`src/rtl/hls_exec_activity_monitor.sv`:
```
// Passive activity monitor for an HLS-generated accelerator.
// Observes one module handshake (ap_*) and one pipelined loop (FSM state
// compares plus loop_* handshake). Produces registered event flags with a
// cycle stamp and saturating counters. Everything freezes once finish is seen.
module hls_exec_activity_monitor #(
  parameter int STATE_W = 1,
  parameter int CNT_W   = 32
) (
  input  logic               clock,
  input  logic               reset,
  input  logic               finish,
  input  logic               ap_start,
  input  logic               ap_ready,
  input  logic               ap_done,
  input  logic               ap_continue,
  input  logic [STATE_W-1:0] cur_state,
  input  logic [STATE_W-1:0] iter_start_state,
  input  logic [STATE_W-1:0] iter_end_state,
  input  logic [STATE_W-1:0] quit_state,
  input  logic               iter_start_block,
  input  logic               iter_end_block,
  input  logic               quit_block,
  input  logic               iter_start_enable,
  input  logic               iter_end_enable,
  input  logic               quit_enable,
  input  logic               loop_start,
  input  logic               loop_ready,
  input  logic               loop_done,
  input  logic               loop_continue,
  input  logic               quit_at_end,
  output logic               frozen,
  output logic               mod_busy,
  output logic               loop_active,
  output logic [5:0]         ev_vec,
  output logic [CNT_W-1:0]   ev_time,
  output logic [CNT_W-1:0]   cycle_cnt,
  output logic [CNT_W-1:0]   mod_starts,
  output logic [CNT_W-1:0]   mod_dones,
  output logic [CNT_W-1:0]   mod_busy_cycles,
  output logic [CNT_W-1:0]   loop_invocs,
  output logic [CNT_W-1:0]   iters_started,
  output logic [CNT_W-1:0]   iters_ended,
  output logic [CNT_W-1:0]   stall_cycles,
  output logic [CNT_W-1:0]   loop_quits
);

  typedef enum logic [1:0] {
    S_IDLE = 2'd0,
    S_BUSY = 2'd1,
    S_HOLD = 2'd2
  } mod_state_e;

  // Saturating increment: counters stick at all-ones instead of wrapping.
  function automatic logic [CNT_W-1:0] sat_inc(input logic [CNT_W-1:0] v,
                                               input logic en);
    return (en && (v != '1)) ? v + CNT_W'(1) : v;
  endfunction

  mod_state_e       mod_state_q, mod_state_d;
  logic             frozen_q;
  logic             loop_active_q, loop_active_d;
  logic [5:0]       ev_vec_q, ev_d;
  logic [CNT_W-1:0] ev_time_q;
  logic [CNT_W-1:0] cycle_cnt_q, mod_starts_q, mod_dones_q, mod_busy_cycles_q;
  logic [CNT_W-1:0] loop_invocs_q, iters_started_q, iters_ended_q;
  logic [CNT_W-1:0] stall_cycles_q, loop_quits_q;

  logic mod_start_ev, mod_done_ev;
  logic istart_c, iend_c, quit_raw, stall_ev;
  logic quit_ev, loop_start_ev, istart_ev, iend_ev, in_loop;

  // loop_ready is part of the observed handshake but carries no event.
  logic unused_inputs;
  assign unused_inputs = &{1'b0, loop_ready};

  // Module handshake FSM: next state plus start/done strobes.
  // NOTE: every signal written here gets a default first, so no path can
  // leave it unassigned and infer a latch.
  always_comb begin
    mod_state_d  = mod_state_q;
    mod_start_ev = 1'b0;
    mod_done_ev  = 1'b0;
    case (mod_state_q)
      S_IDLE: begin
        if (ap_start) begin
          mod_state_d  = S_BUSY;
          mod_start_ev = 1'b1;
        end
      end
      S_BUSY: begin
        if (ap_done && ap_continue) begin
          mod_done_ev = 1'b1;
          if (ap_start) mod_start_ev = 1'b1;   // back-to-back: stay busy
          else          mod_state_d  = S_IDLE;
        end else if (ap_done) begin
          mod_state_d = S_HOLD;
        end
      end
      S_HOLD: begin
        if (ap_continue) begin
          mod_done_ev = 1'b1;
          mod_state_d = S_IDLE;
        end
      end
      default: mod_state_d = S_IDLE;
    endcase
  end

  // Loop conditions, loop-active flag and the event vector to register.
  always_comb begin
    istart_c = (cur_state == iter_start_state) && !iter_start_block && iter_start_enable;
    iend_c   = (cur_state == iter_end_state) && !iter_end_block && iter_end_enable;
    quit_raw = quit_at_end ? (loop_done && loop_continue)
                           : ((cur_state == quit_state) && !quit_block && quit_enable);
    stall_ev = loop_active_q && (cur_state == iter_start_state) && iter_start_block;

    // A quit only means something for a running loop; a start while active
    // is a new invocation only when the current one quits in the same cycle.
    quit_ev       = loop_active_q && quit_raw;
    loop_start_ev = loop_start && (!loop_active_q || quit_ev);
    loop_active_d = loop_active_q;
    if (loop_start_ev) loop_active_d = 1'b1;
    else if (quit_ev)  loop_active_d = 1'b0;

    in_loop   = loop_active_q || loop_start;
    istart_ev = in_loop && istart_c;
    iend_ev   = in_loop && iend_c;

    ev_d = {iend_ev, quit_ev, loop_start_ev, mod_done_ev, ap_ready, mod_start_ev};
  end

  // Monitor state: frozen flag, FSM, loop flag, events and counters.
  // NOTE: asynchronous reset clears everything at once, even mid-run; all
  // state here is plain flops so every register can be reset.
  always_ff @(posedge clock or posedge reset) begin
    if (reset) begin
      frozen_q          <= 1'b0;
      mod_state_q       <= S_IDLE;
      loop_active_q     <= 1'b0;
      ev_vec_q          <= '0;
      ev_time_q         <= '0;
      cycle_cnt_q       <= '0;
      mod_starts_q      <= '0;
      mod_dones_q       <= '0;
      mod_busy_cycles_q <= '0;
      loop_invocs_q     <= '0;
      iters_started_q   <= '0;
      iters_ended_q     <= '0;
      stall_cycles_q    <= '0;
      loop_quits_q      <= '0;
    end else begin
      // NOTE: non-blocking assignments so every register samples the
      // pre-edge values, independent of statement order.
      frozen_q <= frozen_q || finish;
      if (frozen_q) begin
        ev_vec_q <= '0;
      end else begin
        mod_state_q       <= mod_state_d;
        loop_active_q     <= loop_active_d;
        ev_vec_q          <= ev_d;
        if (|ev_d) ev_time_q <= cycle_cnt_q;
        cycle_cnt_q       <= sat_inc(cycle_cnt_q, 1'b1);
        mod_starts_q      <= sat_inc(mod_starts_q, mod_start_ev);
        mod_dones_q       <= sat_inc(mod_dones_q, mod_done_ev);
        mod_busy_cycles_q <= sat_inc(mod_busy_cycles_q, mod_state_q != S_IDLE);
        loop_invocs_q     <= sat_inc(loop_invocs_q, loop_start_ev);
        iters_started_q   <= sat_inc(iters_started_q, istart_ev);
        iters_ended_q     <= sat_inc(iters_ended_q, iend_ev);
        stall_cycles_q    <= sat_inc(stall_cycles_q, stall_ev);
        loop_quits_q      <= sat_inc(loop_quits_q, quit_ev);
      end
    end
  end

  assign frozen          = frozen_q;
  assign mod_busy        = (mod_state_q != S_IDLE);
  assign loop_active     = loop_active_q;
  assign ev_vec          = frozen_q ? 6'b0 : ev_vec_q;
  assign ev_time         = ev_time_q;
  assign cycle_cnt       = cycle_cnt_q;
  assign mod_starts      = mod_starts_q;
  assign mod_dones       = mod_dones_q;
  assign mod_busy_cycles = mod_busy_cycles_q;
  assign loop_invocs     = loop_invocs_q;
  assign iters_started   = iters_started_q;
  assign iters_ended     = iters_ended_q;
  assign stall_cycles    = stall_cycles_q;
  assign loop_quits      = loop_quits_q;

endmodule

```
`config.mk`:
```
export PLATFORM = asap7
export DESIGN_NAME = hls_exec_activity_monitor
export DESIGN_NICKNAME = d
export VERILOG_FILES = /design/src/rtl/hls_exec_activity_monitor.sv
export SDC_FILE = /design/constraint.sdc
export NUM_CORES = 1
export LEC_CHECK = 0
export BUFFER_PORTS_ARGS = -buffer_cell BUFx2_ASAP7_75t_R
export CAP_MARGIN = 40
export CORE_MARGIN = 0.5
export CORE_UTILIZATION = 55
export CORNER = WC
export CTS_CLUSTER_SIZE = 25
export DETAILED_ROUTE_END_ITERATION = 8
export HOLD_SLACK_MARGIN = 8.0
export PLACE_DENSITY = 0.89
export SLEW_MARGIN = 0
export SYNTH_ARGS = -nofsm -noshare
export SYNTH_HDL_FRONTEND = slang
export SYNTH_SLANG_ARGS = --single-unit
```
`constraint.sdc`:
```
# times in ps, capacitances in fF
create_clock -name clock -period 3400 [get_ports clock]
set_clock_uncertainty 5 [all_clocks]
set_input_delay 340 -clock clock [delete_from_list [all_inputs] [get_ports clock]]
set_output_delay 340 -clock clock [all_outputs]
set_load 1 [all_outputs]
```
**Word level (Yosys, flattened, before mapping)**

Index checks and enable logic that the tools add are counted.
W data, S select, Z words.

- Register bits: 330
- Input port bits: 22
- Output and inout port bits: 329
- Logic and storage cells: 104

- Add/sub/neg operators: 9
- Equality and inequality tests: 18
- Multiplexer cells: 17
- Bitwise operators: 1
- Reductions and logical operators: 45

Operator list:

| kind | count |
|---|---|
| $add A32 B1 Y32 const B | 9 |
| $ne A32 B32 Y1 const B | 9 |
| $logic_and A1 B1 Y1 | 22 |
| $reduce_and A2 Y1 | 11 |
| $mux W6 | 2 |
| $mux W2 | 5 |
| $mux W1 | 7 |
| $ne A3 B3 Y1 const B | 2 |
| $pmux W2 S3 | 1 |
| $reduce_or A6 Y1 | 1 |
| $reduce_and A5 Y1 | 1 |
| $logic_not A1 Y1 | 4 |
| $ne A2 B2 Y1 const B | 2 |
| $pmux W1 S2 | 2 |
| $reduce_bool A2 Y1 | 2 |
| $eq A1 B1 Y1 | 3 |
| $logic_or A1 B1 Y1 | 3 |
| $eq A2 B1 Y1 const B | 1 |
| $eq A2 B2 Y1 const B | 1 |
| $logic_not A2 Y1 | 1 |
| $not A1 Y1 | 1 |

**Logic depth before layout (Yosys ltp)**

Gate-level depths: netlist (run 1).

- Word-level depth: 9
- Gate-level depth with buffers: 9
- Gate-level depth less buffers: 6

**Least setup slack after synthesis (run 1)**

OpenSTA, ideal clock, no wires.

- Path kind: input to register
- Start: in iter_start_state
- End: reg iters_started_q[24], in the netlist iters_started[24]
- Library setup time: 34.2 ps
- Data arrival time: 712.2 ps
- Required time: 3360.8 ps
- Slack: 2648.6 ps
- Stages on the path: 7
- Buffers on the path: 1
- Cells stage by stage: XOR2x2 > AO21x1 > OR4x1 > OR5x1 > BUFx3 > OR5x1 > XNOR2x2

- Cells in the longest elaborated chain, start to end: 6

RTL lines:

| element | line | source |
|---|---|---|
| from (decl) | 17 | `input logic [STATE_W-1:0] iter_start_state,` |
| $eq A1 B1 Y1 | 111 | `istart_c = (cur_state == iter_start_state) && !iter_start_block && iter_start_enable;` |
| $logic_and A1 B1 Y1 (2 in series) | 111 |  |
| $logic_and A1 B1 Y1 | 126 | `istart_ev = in_loop && istart_c;` |
| $logic_and A1 B1 Y1 | 56 | `return (en && (v != '1)) ? v + CNT_W'(1) : v;` |
| $reduce_and A2 Y1 (no source line) | -- |  |
| to (signal assigned) | 167 | `iters_started_q <= sat_inc(iters_started_q, istart_ev);` |
| to (decl) | 65 | `logic [CNT_W-1:0] loop_invocs_q, iters_started_q, iters_ended_q;` |

No other way between the ends.
A chain may end at the register's enable or synchronous reset.

**Worst setup path after layout (run 1)**

- Start: reg frozen_q, in the netlist frozen
- End: out ev_vec[0]

- Cells in the longest elaborated chain, start to end: 1

RTL lines:

| element | line | source |
|---|---|---|
| from (decl) | 60 | `logic frozen_q;` |
| from (signal assigned) | 154 | `frozen_q <= frozen_q \|\| finish;` |
| $mux W6 | 178 | `assign ev_vec = frozen_q ? 6'b0 : ev_vec_q;` |
| to (decl) | 34 | `output logic [5:0] ev_vec,` |

No other way between the ends.

==> impl_metrics.py, run 1 <==
metrics = {
    "setup_path": {
        "r2r-end": "loop_quits[21]$_DFFE_PP0P_",
        "r2r-start": "loop_quits[1]$_DFFE_PP0P_",
        "arrival_ps": 529,
        "cp-end-kind": "primary output",
        "timing.critical_path.buf_inv": 4,
        "worstPathMaxFanout": 14,
        "cpPeakStageDelay_ps": 84,
        "worstPathCellList": "BUFx2, INVx1, BUFx2, NOR2x1, BUFx2",
        "reg2reg_depth": 7,
        "r2r_slack_ps": 2666,
        "cp_data_required_time_ps": 3055,
        "cp_slowest_cell": "DFFASRHQNx1",
        "critPathLaunchType": "flip-flop",
        "critPathKind": "flip-flop to primary output",
        "path_common_cell": "BUFx2",
        "path_delay_family": "buffers and inverters",
    },
    "clock_tree": {
        "htreeDepth": 2,
        "cts_tree": "done",
        "clock_sinks": 330,
        "cts_resized": 0,
        "path_clk_slew_ps": 23,
        "postCtsSetupBuffers": 0,
        "clockRootBuffer": "BUFx4",
        "cts_buffers": 40,
        "clk_latency_ps": 145,
        "hold_buffers": 0,
        "clock_path_buffers": 3,
    },
    "die": {
        "die_area_um2": 484,
        "start_util_pct": 55.7,
        "io_pins": 351,
        "std_cell_rows": 77,
        "core_area_um2": 436,
        "die_y_um": 22.0,
        "die_x_um": 22.0,
    },
    "sta": {
        "setup_viol": 0,
        "timing.fmax_mhz": 1140,
        "rsz0062_at_grt": "no",
        "hold_viol": 0,
        "period_share_pct": 25.7,
        "setup_tns_ps": 0,
        "max-slew-margin-rel_pct": 21.9,
        "hold_slack_ps": 81.1,
        "slew_viol_final": 0,
        "tightest_slew_ps": 250,
        "period_minus_slack_ps": 874,
    },
    "synth": {
        "synthCells": 1570,
        "synthTopCellsByArea": "DFFASRHQNx1, XNOR2x2, INVx1",
        "yosysTopAreaCellShare_pct": 51.6,
        "netlist_area_um2": 243,
        "synth-async-reset-ratio_pct": 100,
        "ys.flop_type": "DFFASRHQNx1",
        "yosys.area.top_type": "DFFASRHQNx1",
        "synth_warnings": 1,
        "avgSynthCellArea_um2": 0.155,
        "synth-seq-area-share_pct": 51.6,
        "synth-seq-cells": 330,
        "ys_types": 35,
    },
    "drt": {
        "postRouteAntennaNets": 0,
        "wl_m2_mm": 1.59,
        "num_vias": 17137,
        "drtPass1Iterations": 4,
        "drcViolationCount": 0,
        "drt_wl_total_mm": 5.06,
        "drtIter0Drc": 471,
        "wl_m3_mm": 2.57,
        "vias_per_cell": 7.01,
        "wl_per_cell_um": 2.07,
        "wl_m4_um": 699,
    },
    "placed_design": {
        "io_buffers": 349,
        "dp_hpwl_mm": 3.77,
        "gp_congestion": 0.581,
    },
    "cells_and_area": {
        "layout-drive-gt1-share_pct": 34.7,
        "nets": 2284,
        "syn_to_final_growth_pct": 22.1,
        "antenna_cells": 0,
    },
    "global_route": {
        "grtUsageTotal_pct": 12.5,
        "grt_max_degree": 80,
        "grt_overflow": 0,
        "grt_pass1_vias": 15935,
        "grt_pass1_wl_mm": 7.98,
    },
    "pwr": {
        "leakagePower_nw": 3240,
        "vdd_ir_drop_max_mv": 0.429,
        "powerDensity_nw_per_um2": 564,
        "power_uw": 167,
    },
    "min_path": {
        "min_path_type": "flip-flop to flip-flop",
        "hp-start": "cycle_cnt[31]$_DFFE_PP0P_",
        "hold_path_depth": 1,
        "hold_end": "cycle_cnt[31]$_DFFE_PP0P_",
    },
    "run_status": {
        "status": "completed",
    },
    "flow_run": {
        "maxCapViolCount": 0,
    },
}
[per-stage QoR]
step,setup WS (ps),util [%],cell area [um2],cells
final,2526,68.0,296,2443
after global routing,2488,68.0,296,2443
after CTS,2510,68.0,296,2443
after detailed placement,2543,65.5,285,2374
after global placement,2547,65.5,285,2374
after floorplan,1443,-,257,1899
[kinds of logic (layout without fill, tap and decap cells)]
logic type / after synthesis / in the layout / share of synthesized area (%)
and+or+nand+nor: 520 / 520 / 20.7
xor gates and xnor gates: 232 / 232 / 15.4
DFF: 330 / 330 / 51.6
buffers and inverters: 376 / 766 / 7.22
AOI/OAI and AO/OA: 111 / 111 / 5.18
other: 1 / 330 / 0.0180
[worst max path at each step]
stage / start / endpoint / cells after the start / slack (ps)
floorplan: reset / cycle_cnt[0]$_DFFE_PP0P_ / 1 / 1443
global placement: cur_state / iters_started[24]$_DFFE_PP0P_ / 7 / 2547
detailed placement: cur_state / iters_started[24]$_DFFE_PP0P_ / 7 / 2543
CTS: frozen$_DFF_PP0_ / ev_vec[0] / 5 / 2510
global route: frozen$_DFF_PP0_ / ev_vec[0] / 5 / 2488
finish: frozen$_DFF_PP0_ / ev_vec[0] / 5 / 2526
[cell usage after synthesis, drive strengths merged (10+ instances only)]
cell type	instances
INV	340
DFFASRHQN	330
XNOR2	231
OR3	130
OR4	128
NOR2	50
OR5	50
AND2	49
NAND2	48
OA21	41
OAI21	41
BUF	36
OR2	33
AND3	13
NOR3	11
AO21	10
[registers in the layout, indices dropped and copies added, names as in the netlist, 2 cells and up]
name / cells
loop_quits: 32
mod_starts: 32
iters_ended: 32
stall_cycles: 32
ev_vec_q: 6
mod_busy_cycles: 32
mod_dones: 32
cycle_cnt: 32
iters_started: 32
loop_invocs: 32
mod_state_q: 2
ev_time: 32
[metal layers]
layer | vias up | global-route usage (%) | share of wire [%]
M4 | 259 | 4.90 | 14
M2 | 9396 | 27.7 | 31
M5 | 4 | 3.01 | 3.9
M1 | 6104 | - | -
M3 | 1374 | 26.1 | 51
M6 | 0 | 0 | 0.020
M7 | - | 0 | 0
[area by class of cell]
class / instances / area, um2
timing repair buffer: 357 / 26.3
clock buffer: 69 / 11.0
inverter: 340 / 14.9
tap: 154 / 4.49
tie: 330 / 14.4
multi-input combinational: 863 / 100
fill: 1846 / 139
sequential: 330 / 125
[where the power goes]
part / total, mW / switching (mW) / internal [mW]
registers: 0.0681 / 0.00328 / 0.0641
clock network: 0.0790 / 0.0310 / 0.0478
logic: 0.0200 / 0.00924 / 0.00847
total: 0.167 / 0.0435 / 0.120
[cells in the final DEF, fill, tap and decap left out, drive strengths merged, types with 11 or more instances in the layout]
master and instances:
AND2 49, NOR3 11, NAND2 48, TIEHI 330, INV 340, OR5 50, OAI21 41, OR3 130
OR2 33, NOR2 50, BUF 426, XNOR2 231, OA21 41, AND3 13, DFFASRHQN 330, OR4 128
[worst reg2reg max path, stage delays in order, from the launching register on]
cell,delay [ps]
DFFASRHQNx1,121
OR5x1,119
OR4x1,121
OR4x1,85
NAND2x1,46
BUFx2,98
OR5x1,72
XNOR2x2,37
(Power assumes the default switching activity.)
==> inputs of run 2 (changes only) <==
Settings changed: ABC_AREA from default to 1, CORE_UTILIZATION 55 to 54.
Clock period 3400 ps to 790 ps, I/O delays scaled along.
==> run 2 against run 1 <==
Sequential cell count stayed put; critical path depth rose by 2; hold slack got worse by 54 ps; register-to-register slack got worse by 2600 ps; count of clock-buffer cells in the layout decreased by 43; first-iteration DRC count fell by 9.8%; non-clock buffer count rose by 22; clock power grew to 3.8 times the previous value; cell count up 36%; worst setup slack got worse by 2400 ps; combinational power increased to 4.9 times the previous value.
==> impl_metrics.py, run 2 <==
metrics = {
    "run_status": {
        "status": "completed",
    },
    "pwr": {
        "power_uw": 675,
        "vdd_ir_drop_max_mv": 1.39,
        "powerDensity_nw_per_um2": 1770,
        "leakagePower_nw": 4260,
    },
    "die": {
        "std_cell_rows": 91,
        "die_y_um": 25.7,
        "core_area_um2": 606,
        "die_area_um2": 663,
        "io_pins": 351,
        "die_x_um": 25.7,
        "start_util_pct": 54.5,
    },
    "setup_path": {
        "cp-end-kind": "flip-flop",
        "worstPathCellList": "INVx3, AOI21x1, INVx3, NOR2x2, INVx2, NAND2x1, OAI21x1",
        "r2r-start": "frozen$_DFF_PP0_",
        "worstPathMaxFanout": 32,
        "reg2reg_depth": 7,
        "critPathKind": "flip-flop to flip-flop",
        "cp_data_required_time_ps": 903,
        "r2r-end": "mod_dones[14]$_DFFE_PP0P_",
        "cpPeakStageDelay_ps": 165,
        "timing.critical_path.buf_inv": 3,
        "path_delay_family": "buffers and inverters",
        "arrival_ps": 794,
        "path_common_cell": "INVx3",
        "cp_slowest_cell": "DFFASRHQNx1",
        "r2r_slack_ps": 110,
        "critPathLaunchType": "flip-flop",
    },
    "cells_and_area": {
        "layout.cells.non_filler": 3315,
        "fillers": 2915,
        "layout-drive-gt1-share_pct": 25.8,
        "mostFrequentLayoutCells": "INVx1, BUFx2, NOR2x1",
        "layout_commonest_cell": "INVx1",
        "final_util_pct": 63.0,
        "nets": 3141,
        "syn_to_final_growth_pct": 15.5,
        "antenna_cells": 0,
    },
    "synth": {
        "synthTopCellsByArea": "DFFASRHQNx1, XOR2x2, NOR2x1",
        "synth_warnings": 1,
        "synth-seq-area-share_pct": 37.8,
        "netlist_area_um2": 331,
        "synth-seq-cells": 330,
        "yosysTopAreaCellShare_pct": 37.8,
        "yosysMostFrequentCell": "INVx1",
        "synth-simple-area-share_pct": 32.0,
        "avgSynthCellArea_um2": 0.135,
        "synth_commonest_cells": "INVx1, NOR2x1, DFFASRHQNx1, NAND2x1, OAI21x1",
        "synth_comb_area_leader": "simple AND/OR/NAND/NOR gates",
        "yosys.area.top_type": "DFFASRHQNx1",
        "synth_xor_area_share_pct": 10.1,
        "synthAdderAreaFrac_pct": 0,
        "ys_types": 35,
        "ys.flop_type": "DFFASRHQNx1",
        "synth_compound_area_share_pct": 12.7,
        "synth-async-reset-ratio_pct": 100,
        "synthCells": 2444,
    },
    "clock_tree": {
        "clockRootBuffer": "BUFx8",
        "cts_buffers": 21,
        "postCtsSetupBuffers": 0,
        "clk_latency_ps": 132,
        "htreeDepth": 1,
        "path_clk_slew_ps": 25,
        "clock_sinks": 330,
        "clock_path_buffers": 3,
        "cts_tree": "done",
    },
    "drt": {
        "drtIter0Drc": 425,
        "drt_wl_total_mm": 6.69,
        "postRouteAntennaNets": 0,
        "num_vias": 22858,
        "drcViolationCount": 0,
        "drtPass1Iterations": 4,
        "wl_per_cell_um": 2.02,
        "vias_per_cell": 6.90,
    },
    "sta": {
        "hold_viol": 0,
        "period_minus_slack_ps": 680,
        "setup_viol": 0,
        "timing.fmax_mhz": 1470,
        "tightest_slew_ps": 269,
        "setup_tns_ps": 0,
        "max-slew-margin-rel_pct": 15.8,
        "rsz0062_at_grt": "no",
        "period_share_pct": 86.1,
        "slew_viol_final": 0,
    },
    "global_route": {
        "grt_pass1_wl_mm": 10.6,
        "grt_max_degree": 77,
        "grt_pass1_vias": 20812,
        "grtUsageTotal_pct": 12.0,
        "grt_overflow": 0,
    },
    "placed_design": {
        "gp_congestion": 0.583,
        "dp_hpwl_mm": 5.22,
        "placedCellCount": 3272,
        "io_buffers": 349,
    },
    "flow_run": {
        "maxCapViolCount": 0,
    },
    "min_path": {
        "min_path_type": "input pin to async pin",
    },
}
run 2: changes by cell type after synthesis, moves of 116 or more:
cell and delta:
XOR2x2 +202, OAI21x1 +206, XNOR2x2 -219, OR4x1 -116, NOR2x1 +299, NAND2x1 +257
run 2: how the worst max path moves through the flow:
| stage | startpoint | depth (start not counted) | to |
|---|---|---|---|
| floorplan | reset | 1 | cycle_cnt[0]$_DFFE_PP0P_ |
| global placement | frozen$_DFF_PP0_ | 7 | mod_dones[13]$_DFFE_PP0P_ |
| detailed placement | frozen$_DFF_PP0_ | 7 | mod_dones[14]$_DFFE_PP0P_ |
| CTS | frozen$_DFF_PP0_ | 7 | mod_dones[14]$_DFFE_PP0P_ |
| global route | frozen$_DFF_PP0_ | 7 | mod_dones[14]$_DFFE_PP0P_ |
| finish | frozen$_DFF_PP0_ | 7 | mod_dones[14]$_DFFE_PP0P_ |
run 2: area by class of cell:
class / count / area (um2) / share of cell area, %
multi-input combinational: 1640 / 181 / 47.4
sequential: 330 / 125 / 32.8
timing repair buffer: 379 / 28.2 / 7.39
inverter: 417 / 19.0 / 4.97
tie: 330 / 14.4 / 3.78
clock buffer: 26 / 7.13 / 1.87
tap: 182 / 5.31 / 1.39
clock inverter: 11 / 1.62 / 0.424
run 2: timing repair:
action | CTS | global route
hold endpoints to repair | 72 | 0
gates resized for setup | 0 | 0
hold buffers | 6 | 0
run 2: cell families after synthesis:
group	after synthesis
AO/OA/AOI/OAI	370
other	1
buffers and inverters	473
XOR/XNOR	209
flip-flops	330
AND/OR/NAND/NOR	1061
run 2: worst reg2reg max path: cells and delay by family (launching register included):
kind	cells	stage delay, ps
AND/OR/NAND/NOR	2	164
flip-flops	1	165
buffers and inverters	3	243
AO/OA/AOI/OAI	2	92
run 2: routing by layer:
metal	wire length, um	vias to the layer above	GRT usage (%)	share of wire, %
M1	-	8561	-	-
M2	2410	12618	29.1	36
M3	3260	1455	24.3	49
M4	800	222	3.02	12
M5	216	2	2.48	3.2
M6	0	0	0	0
M7	0	-	0	0
run 2: metrics by stage:
step                      hold WS (ps)  worst slack, ps  instance area [um2]
after global placement            74.2              117                  373
after floorplan                   72.6              186                  345
final                             27.0              110                  382
after detailed placement          75.7              112                  373
after global routing              22.4             66.1                  382
after CTS                         21.3              104                  382
run 2: report_power, final:
part           internal (mW)  switching [mW]
Clock                  0.156           0.148
Sequential             0.262          0.0113
Combinational         0.0357          0.0579
==> inputs of run 3 (changes only) <==
Settings changed: ABC_AREA 1 to default, CORE_UTILIZATION 54 to 51, PLACE_DENSITY 0.89 to 0.87.
==> run 3 against run 2 <==
The flow now finishes with violations (slew limit); hold slack worse by 10 ps; largest power group unchanged; non-clock buffer count is 13 lower; critical path depth unchanged.
==> impl_metrics.py, run 3 (synthesis gave the netlist of run 1 again) <==
metrics = {
    "cells_and_area": {
        "regArea_um2": 125,
        "antenna_cells": 0,
        "layout_commonest_cell": "BUFx2",
        "fillers": 1980,
        "nets": 2273,
        "multi_input_area_um2": 100,
        "mostFrequentLayoutCells": "BUFx2, INVx1, DFFASRHQNx1, TIEHIx1, XNOR2x2",
        "layout-drive-gt1-share_pct": 34.0,
        "syn_to_final_growth_pct": 21.5,
    },
    "sta": {
        "max-slew-margin-rel_pct": -1.25,
        "tightest_slew_ps": 324,
        "setup_tns_ps": 0,
        "period_share_pct": 82.3,
        "timing.fmax_mhz": 1540,
        "hold_viol": 0,
        "period_minus_slack_ps": 650,
        "worst_slack_ps": 140,
        "setup_viol": 0,
        "slew_viol_final": 24,
        "rsz0062_at_grt": "no",
    },
    "die": {
        "start_util_pct": 51.6,
        "die_y_um": 22.8,
        "core_area_um2": 470,
        "std_cell_rows": 80,
        "die_area_um2": 520,
        "die_x_um": 22.8,
        "io_pins": 351,
    },
    "clock_tree": {
        "htreeDepth": 1,
        "cts_tree": "done",
        "path_clk_slew_ps": 24,
        "cts_resized": 0,
        "postCtsSetupBuffers": 0,
        "clk_latency_ps": 130,
        "cts_buffers": 20,
        "clock_sinks": 330,
        "clockRootBuffer": "BUFx8",
        "clock_path_buffers": 3,
        "hold_buffers": 6,
    },
    "setup_path": {
        "cp_data_required_time_ps": 884,
        "critPathLaunchType": "flip-flop",
        "r2r_slack_ps": 140,
        "cp-end-kind": "flip-flop",
        "arrival_ps": 744,
        "worstPathMaxFanout": 16,
        "critPathKind": "flip-flop to flip-flop",
        "r2r-start": "loop_quits[1]$_DFFE_PP0P_",
        "r2r-end": "loop_quits[4]$_DFFE_PP0P_",
        "reg2reg_depth": 7,
    },
    "min_path": {
        "hp-start": "ap_done",
        "hold_path_depth": 3,
        "hold_end": "mod_state_q[1]$_DFFE_PP0P_",
        "min_path_type": "input pin to flip-flop",
    },
    "pwr": {
        "vdd_ir_drop_max_mv": 2.61,
        "power_uw": 675,
        "leakagePower_nw": 3230,
        "powerDensity_nw_per_um2": 2290,
    },
    "placed_design": {
        "dp_hpwl_mm": 3.82,
        "detailedPlace.worstSlack_ps": 150,
        "gp_congestion": 0.592,
        "io_buffers": 349,
    },
    "drt": {
        "drtPass1Iterations": 3,
        "drt_wl_total_mm": 4.94,
        "wl_m2_mm": 1.63,
        "num_vias": 16733,
        "wl_m4_um": 665,
        "drtIter0Drc": 406,
        "postRouteAntennaNets": 0,
        "drcViolationCount": 0,
        "vias_per_cell": 6.90,
        "wl_m3_mm": 2.51,
        "wl_per_cell_um": 2.04,
    },
    "run_status": {
        "violations": "slew limit",
        "status": "finished, violations left",
    },
    "global_route": {
        "grtUsageTotal_pct": 11.2,
        "grt_max_degree": 101,
        "grt_pass1_wl_mm": 7.91,
        "grt_pass1_vias": 15488,
        "grt_overflow": 0,
    },
    "flow_run": {
        "maxCapViolCount": 0,
    },
}
[run 3: cell count changes in the layout (fill, tap and decap cells not counted), sizes merged, moves of 52 or more]
cell | before | now
NOR2 | 362 | 50
OAI21 | 247 | 41
XNOR2 | 6 | 231
OR4 | 8 | 128
INV | 426 | 346
XOR2 | 203 | 1
NAND3 | 112 | 4
AND3 | 91 | 13
OR3 | 14 | 130
AOI21 | 68 | 6
NAND2 | 317 | 48
AND2 | 101 | 49
[run 3: metrics by stage]
stage	utilization (%)	std cells	hold slack, ps	instance area [um2]
floorplan	-	1899	77.0	257
global placement	60.8	2382	79.7	286
detailed placement	60.8	2382	81.2	286
CTS	62.7	2424	8.66	295
global route	62.7	2425	10.1	295
finish	62.7	2425	16.8	295
[run 3: cell type report]
cell class	count	share of cell area, %
inverter	340	5.10
tap	160	1.58
multi-input combinational	863	33.9
sequential	330	42.4
clock buffer	30	2.73
clock inverter	6	0.168
tie	330	4.90
timing repair buffer	366	9.15
[run 3: worst max-delay path by stage]
| stage | end | slack, ps | cells after the start | startpoint |
|---|---|---|---|---|
| 6_report | loop_quits[4]$_DFFE_PP0P_ | 140 | 7 | loop_quits[1]$_DFFE_PP0P_ |
| 5_1_grt | loop_quits[4]$_DFFE_PP0P_ | 122 | 7 | loop_quits[1]$_DFFE_PP0P_ |
| 4_1_cts | loop_quits[4]$_DFFE_PP0P_ | 146 | 7 | loop_quits[1]$_DFFE_PP0P_ |
| 3_5_place_dp | loop_quits[8]$_DFFE_PP0P_ | 150 | 7 | loop_quits[1]$_DFFE_PP0P_ |
| 3_3_place_gp | loop_quits[4]$_DFFE_PP0P_ | 158 | 7 | loop_quits[1]$_DFFE_PP0P_ |
| 2_1_floorplan | cycle_cnt[0]$_DFFE_PP0P_ | 186 | 1 | reset |
[run 3: metal layers]
metal | GRT usage [%] | share of wire (%) | vias to the layer above
M6 | 0 | 0 | 0
M2 | 25.5 | 33 | 9205
M4 | 4.34 | 13 | 217
M3 | 23.3 | 51 | 1241
M1 | - | - | 6070
M5 | 2.06 | 2.9 | 0
M7 | 0 | 0 | -
[run 3: power by group]
group          internal (mW)  switching (mW)
sequential             0.276          0.0139
clock                  0.170           0.135
combinational         0.0368          0.0400
total                  0.482           0.189
[run 3: worst max-delay path, stage by stage, from the launching register on]
cell         delay [ps]
DFFASRHQNx1         118
OR5x1               115
OR4x1                78
OR4x1                66
NAND2x1              88
BUFx6f               67
OR5x1                41
XNOR2x2              35
